===== config.mk =====
export PLATFORM = ihp-sg13g2
export DESIGN_NAME = mem_axi_bridge
export DESIGN_NICKNAME = d
export VERILOG_FILES = /design/src/rtl/mem_bridge_pkg.sv /design/src/rtl/mem_bridge_wdog.sv /design/src/rtl/mem_axi_bridge.sv
export SDC_FILE = /design/constraint.sdc
export NUM_CORES = 1
export LEC_CHECK = 0
export ABC_CLOCK_PERIOD_IN_PS = 1490
export BUFFER_PORTS_ARGS = -buffer_cell sg13g2_buf_2
export CAP_MARGIN = 10
export CORE_ASPECT_RATIO = 0.6
export CORE_UTILIZATION = 48
export DETAILED_ROUTE_END_ITERATION = 10
export GPL_ROUTABILITY_DRIVEN = 0
export HOLD_SLACK_MARGIN = 0.1
export PLACE_DENSITY = 0.85
export RECOVER_POWER = 50
export SLEW_MARGIN = 20
export SYNTH_ARGS = -nofsm -noshare
export SYNTH_HDL_FRONTEND = slang
export SYNTH_SLANG_ARGS = --single-unit

===== constraint.sdc =====
create_clock -name clk -period 1.49 [get_ports clk]
set_clock_uncertainty 0.2 [all_clocks]
set_input_delay 0.0745 -clock clk [delete_from_list [all_inputs] [get_ports clk]]
set_output_delay 0.0745 -clock clk [all_outputs]
set_load 0.1 [all_outputs]

===== src/rtl/mem_bridge_pkg.sv =====
// Shared types for the core-to-AXI memory bridge.
// Optional watchdog enabled by MEM_BRIDGE_TIMEOUT_EN.
package mem_bridge_pkg;

  typedef enum logic [2:0] {
    IDLE,
    WADDR,
    WRESP,
    RADDR,
    RDATA,
    DONE
  } state_t;

  localparam logic [1:0] RESP_OKAY   = 2'b00;
  localparam logic [1:0] RESP_SLVERR = 2'b10;

  function automatic logic is_busy(input state_t s);
    return (s == WADDR) || (s == WRESP) ||
           (s == RADDR) || (s == RDATA);
  endfunction

endpackage


===== src/rtl/mem_bridge_wdog.sv =====
// Stall watchdog for the memory bridge; only built when
// MEM_BRIDGE_TIMEOUT_EN is defined.
module mem_bridge_wdog #(
  parameter int LIMIT = 256
) (
  input  logic clk,
  input  logic rst_n,
  input  logic busy,
  input  logic restart,
  output logic expired
);

  localparam int CW = $clog2(LIMIT + 1);

  logic [CW-1:0] cnt;

  always_ff @(posedge clk or negedge rst_n) begin
    if (!rst_n) begin
      cnt <= '0;
    end else if (restart) begin
      cnt <= '0;
    end else if (busy && !expired) begin
      cnt <= cnt + CW'(1);
    end
  end

  // fires on the LIMIT-th cycle spent in one busy state
  assign expired = busy && (cnt == CW'(LIMIT - 1));

endmodule


===== src/rtl/mem_axi_bridge.sv =====
// Core load/store to AXI4-Lite master bridge with core stall.
// Optional watchdog enabled by MEM_BRIDGE_TIMEOUT_EN.
module mem_axi_bridge
  import mem_bridge_pkg::*;
#(
  parameter int          ADDR_W      = 64,
  parameter int          DATA_W      = 64,
  parameter int          STRB_W      = DATA_W / 8,
  parameter int          ID_W        = 4,
  parameter int unsigned TXN_ID      = 0,
  parameter int          TIMEOUT_CYC = 256
) (
  input  logic              clk,
  input  logic              rst,
  input  logic              req_ren_i,
  input  logic [ADDR_W-1:0] req_raddr_i,
  input  logic              req_wen_i,
  input  logic [ADDR_W-1:0] req_waddr_i,
  input  logic [DATA_W-1:0] req_wdata_i,
  input  logic [STRB_W-1:0] req_wmask_i,
  output logic              hold_o,
  output logic              rvalid_o,
  output logic [DATA_W-1:0] rdata_o,
  output logic              err_o,
  output logic              m_awvalid_o,
  input  logic              m_awready_i,
  output logic [ADDR_W-1:0] m_awaddr_o,
  output logic [ID_W-1:0]   m_awid_o,
  output logic              m_wvalid_o,
  input  logic              m_wready_i,
  output logic [DATA_W-1:0] m_wdata_o,
  output logic [STRB_W-1:0] m_wstrb_o,
  input  logic              m_bvalid_i,
  output logic              m_bready_o,
  input  logic [1:0]        m_bresp_i,
  output logic              m_arvalid_o,
  input  logic              m_arready_i,
  output logic [ADDR_W-1:0] m_araddr_o,
  output logic [ID_W-1:0]   m_arid_o,
  input  logic              m_rvalid_i,
  output logic              m_rready_o,
  input  logic [DATA_W-1:0] m_rdata_i,
  input  logic [1:0]        m_rresp_i
);

  if (DATA_W % 8 != 0 || STRB_W != DATA_W / 8 ||
      TIMEOUT_CYC < 1) begin : g_cfg_err
    $error("mem_axi_bridge: bad configuration");
  end

  state_t state, state_n, state_d;

  logic aw_done, w_done;
  logic rd_pend, rd_done, err_acc;
  logic aw_hs, w_hs, b_hs, r_hs;
  logic to, abort;

  logic [ADDR_W-1:0] awaddr_q, araddr_q;
  logic [DATA_W-1:0] wdata_q;
  logic [STRB_W-1:0] wstrb_q;

  assign aw_hs = m_awvalid_o && m_awready_i;
  assign w_hs  = m_wvalid_o && m_wready_i;
  assign b_hs  = m_bready_o && m_bvalid_i;
  assign r_hs  = m_rready_o && m_rvalid_i;

`ifdef MEM_BRIDGE_TIMEOUT_EN
  mem_bridge_wdog #(
    .LIMIT(TIMEOUT_CYC)
  ) u_wdog (
    .clk    (clk),
    .rst_n  (rst),
    .busy   (is_busy(state)),
    .restart(state_d != state),
    .expired(to)
  );
`else
  assign to = 1'b0;
`endif

  always_ff @(posedge clk or negedge rst) begin
    if (!rst) state <= IDLE;
    else      state <= state_d;
  end

  always_comb begin
    state_n = state;
    unique case (state)
      IDLE: begin
        if (req_wen_i)      state_n = WADDR;
        else if (req_ren_i) state_n = RADDR;
      end
      WADDR: begin
        if ((aw_done || aw_hs) && (w_done || w_hs))
          state_n = WRESP;
      end
      WRESP: begin
        if (m_bvalid_i)
          state_n = rd_pend ? RADDR : DONE;
      end
      RADDR: if (m_arready_i) state_n = RDATA;
      RDATA: if (m_rvalid_i)  state_n = DONE;
      DONE:  state_n = IDLE;
      default: state_n = IDLE;
    endcase
    // a handshake that lands on the expiry cycle still wins
    abort   = to && (state_n == state);
    state_d = abort ? DONE : state_n;
  end

  always_comb begin
    hold_o      = 1'b0;
    rvalid_o    = 1'b0;
    err_o       = 1'b0;
    m_awvalid_o = 1'b0;
    m_wvalid_o  = 1'b0;
    m_bready_o  = 1'b0;
    m_arvalid_o = 1'b0;
    m_rready_o  = 1'b0;
    unique case (state)
      IDLE:  hold_o = req_ren_i || req_wen_i;
      WADDR: begin
        hold_o      = 1'b1;
        m_awvalid_o = !aw_done;
        m_wvalid_o  = !w_done;
      end
      WRESP: begin
        hold_o     = 1'b1;
        m_bready_o = 1'b1;
      end
      RADDR: begin
        hold_o      = 1'b1;
        m_arvalid_o = 1'b1;
      end
      RDATA: begin
        hold_o     = 1'b1;
        m_rready_o = 1'b1;
      end
      DONE: begin
        rvalid_o = rd_done;
        err_o    = err_acc;
      end
      default: ;
    endcase
  end

  always_ff @(posedge clk or negedge rst) begin
    if (!rst) begin
      aw_done  <= 1'b0;
      w_done   <= 1'b0;
      rd_pend  <= 1'b0;
      rd_done  <= 1'b0;
      err_acc  <= 1'b0;
      awaddr_q <= '0;
      wdata_q  <= '0;
      wstrb_q  <= '0;
      araddr_q <= '0;
      rdata_o  <= '0;
    end else begin
      if (state == IDLE && (req_wen_i || req_ren_i)) begin
        aw_done <= 1'b0;
        w_done  <= 1'b0;
        rd_done <= 1'b0;
        err_acc <= 1'b0;
        rd_pend <= req_wen_i && req_ren_i;
        if (req_wen_i) begin
          awaddr_q <= req_waddr_i;
          wdata_q  <= req_wdata_i;
          wstrb_q  <= req_wmask_i;
        end
        if (req_ren_i) araddr_q <= req_raddr_i;
      end
      if (aw_hs) aw_done <= 1'b1;
      if (w_hs)  w_done  <= 1'b1;
      if (b_hs) begin
        rd_pend <= 1'b0;
        if (m_bresp_i != RESP_OKAY) err_acc <= 1'b1;
      end
      if (r_hs) begin
        rdata_o <= m_rdata_i;
        rd_done <= 1'b1;
        if (m_rresp_i != RESP_OKAY) err_acc <= 1'b1;
      end
      if (abort) begin
        err_acc <= 1'b1;
        rd_pend <= 1'b0;
        if (rd_pend || state == RADDR || state == RDATA) begin
          rdata_o <= '1;
          rd_done <= 1'b1;
        end
      end
    end
  end

  assign m_awaddr_o = awaddr_q;
  assign m_wdata_o  = wdata_q;
  assign m_wstrb_o  = wstrb_q;
  assign m_araddr_o = araddr_q;
  assign m_awid_o   = ID_W'(TXN_ID);
  assign m_arid_o   = ID_W'(TXN_ID);

endmodule


==> impl_metrics.ini <==
[outcome]
status = completed

[synth]
synth.largest_area_cell = dfrbpq_1
post-synth-top-count-cell = dfrbpq_1
synth-seq-cells = 272
yosys.area.top_type_share = 0.676
synth_ff_type = dfrbpq_1
yosysSeqAreaShare = 0.676
synthesis.area_mm2 = 0.0197
synth_cell_types = 27
syn_avg_cell_area_um2 = 31.4
synth_warnings = 1
synthCells = 628
synth_commonest_cells = dfrbpq_1 (272), mux2_1 (264), buf_16 (15)
yosys-top-cells-area = dfrbpq_1 (68%), mux2_1 (24%), buf_16 (3.5%)

[placement]
dp.final_hpwl_mm = 40.3
dp_cells = 1252
dpl_worst_slack_ns = 0.0622
portBuffers = 548

[global_route]
grt-ovfl-total = 0
grt_pass1_vias = 9964
grt_pass1_wl_mm = 91.7
track_usage = 0.145
grt_max_degree = 9
grt_antenna_before_repair = 0

[clock_network]
clock_latency_ns = 0.30
htreeDepth = 3
tritoncts = built
clockRootBuffer = buf_8
cts.sinks = 272
clockBufferDepth = 3
cts_buffers = 43
cts.reportedPaths.clkPinSlew_ns = 0.03

[worst_setup_path]
r2r_cells = 6
critPathKind = flip-flop to primary output
crit_path_start_kind = flip-flop
crit_end = m_awvalid_o
r2r-end = m_wdata_o[29]
r2r_start = state[0]
worstPathMaxFanout = 6
arrival_ns = 1.18
critPathCaptureType = primary output
r2r_slack_ns = 0.04
cp.required_ns = 1.22
startpoint = state[0]

[timing]
tightest_slew_ns = 0.486
drv_fanout = 0
hold_viol = 0
period_share = 0.977
max_freq_mhz = 687
fin_ws_ns = 0.0345
slew_headroom = 0.806
drv_slew = 0
period_minus_slack_ns = 1.46
rsz0062_at_grt = yes
setup_viol = 0

[final_layout]
fillers = 1416
drive_above_1_share = 0.237
final_cells = 1594
area_growth_pct = 57.2
diodes = 0
fin_nets = 1867
final_util = 0.765

[power]
leakagePower_nw = 955
powerDensity_mw_per_mm2 = 1400
ir_worst_vdd_mv = 24.5

[job]
maxCapViolations = 0

[route]
vias_per_cell = 6.21
route.final.wire_length_mm = 68.7
drt-pass1-iter-count = 5
drcViolationCount = 0
wl_per_cell_um = 43.1
postRouteAntennaNets = 0
drt-initial-drc-count = 786
vias = 9892

[die]
core_mm2 = 0.0405
tap-cell-count = 0
die_y_um = 192
die-area_mm2 = 0.0569
start_util = 0.487
ioPinCount = 557
rows = 41
die_w_um = 297

[min_path]
hold_depth = 1
holdCritPathClass = flip-flop to flip-flop
==> cells by family (layout without fill, tap and decap cells) <==
kind of cell,after synthesis,count (layout),share of synthesized area
other,1,8,0.000368
AND/OR/NAND/NOR,33,33,0.0160
flip-flops,272,272,0.676
multiplexers,264,264,0.243
buffers and inverters,42,1001,0.0557
AO/OA/AOI/OAI,16,16,0.00856
==> routing by layer <==
layer | up-vias | wire length (um) | global-route usage
Metal4 | 6 | 2700 | 0.00642
Metal2 | 5114 | 38700 | 0.386
Metal1 | 4369 | - | -
Metal5 | - | 60 | 0
Metal3 | 403 | 27300 | 0.208
==> cell usage in the layout, fill, tap and decap left out, types with 8 or more instances in the layout <==
cell / instances
buf_1: 334
buf_16: 40
buf_2: 303
buf_4: 18
buf_8: 12
dfrbpq_1: 272
dlygate4sd3_1: 292
mux2_1: 264
tielo: 8
==> critical path, stage by stage (launching register included) <==
cell and delay, ns:
dfrbpq_1 0.26, inv_1 0.13, or3_1 0.18, nor2_1 0.16, buf_8 0.16
==> metrics by stage <==
stage | setup TNS, ns | hold WS (ns) | total power (W) | area [um^2]
final | 0 | 0.111 | 0.0432 | 31000
after global routing | -1.32 | 0.104 | 0.0440 | 31000
after CTS | 0 | -0.244 | 0.0428 | 30900
after detailed placement | 0 | 0.0408 | 0.0358 | 24600
after global placement | 0 | 0.0379 | 0.0356 | 24600
after floorplan | -0.475 | -0.0467 | 0.0320 | 19800
==> report_power, final <==
group / switching, W / internal [W] / total [W]
Combinational: 0.0156 / 0.00438 / 0.0200
Sequential: 0.00166 / 0.0149 / 0.0166
Clock: 0.00234 / 0.00433 / 0.00667
Total: 0.0196 / 0.0236 / 0.0432
==> state kept, by name, summed over array words and instances (netlist names) <==
signal and cells:
m_araddr_o 64, m_awaddr_o 64, m_wdata_o 64, rdata_o 64, m_wstrb_o 8, state 3
aw_done 1, err_acc 1, rd_done 1, rd_pend 1, w_done 1
==> cell type report <==
type,count,area [um^2],share of cell area
sequential,272,13300,0.430
timing repair buffer,950,10300,0.332
multi-input combinational,313,5270,0.170
clock buffer,49,2030,0.0654
tie,8,58.1,0.00187
inverter,2,10.9,0.000352
==> repair_timing <==
action	4_1_cts	5_1_grt
endpoints found under the setup margin	4	19
hold endpoints to repair	304	80
hold buffers	261	31
gates resized for setup	4	9
pin swaps	0	1
setup buffers	0	1
==> worst min-delay path by stage <==
| stage | from | to | slack, ns |
|---|---|---|---|
| final | m_araddr_o[27] | m_araddr_o[27] | 0.11 |
| after global routing | m_rdata_i[63] | rdata_o[63] | 0.10 |
| after CTS | req_wen_i | rd_pend | -0.24 |
| after detailed placement | m_bvalid_i | rd_pend | 0.04 |
| after global placement | m_bvalid_i | rd_pend | 0.04 |
| after floorplan | m_bvalid_i | rd_pend | -0.05 |
(Power assumes the default switching activity.)
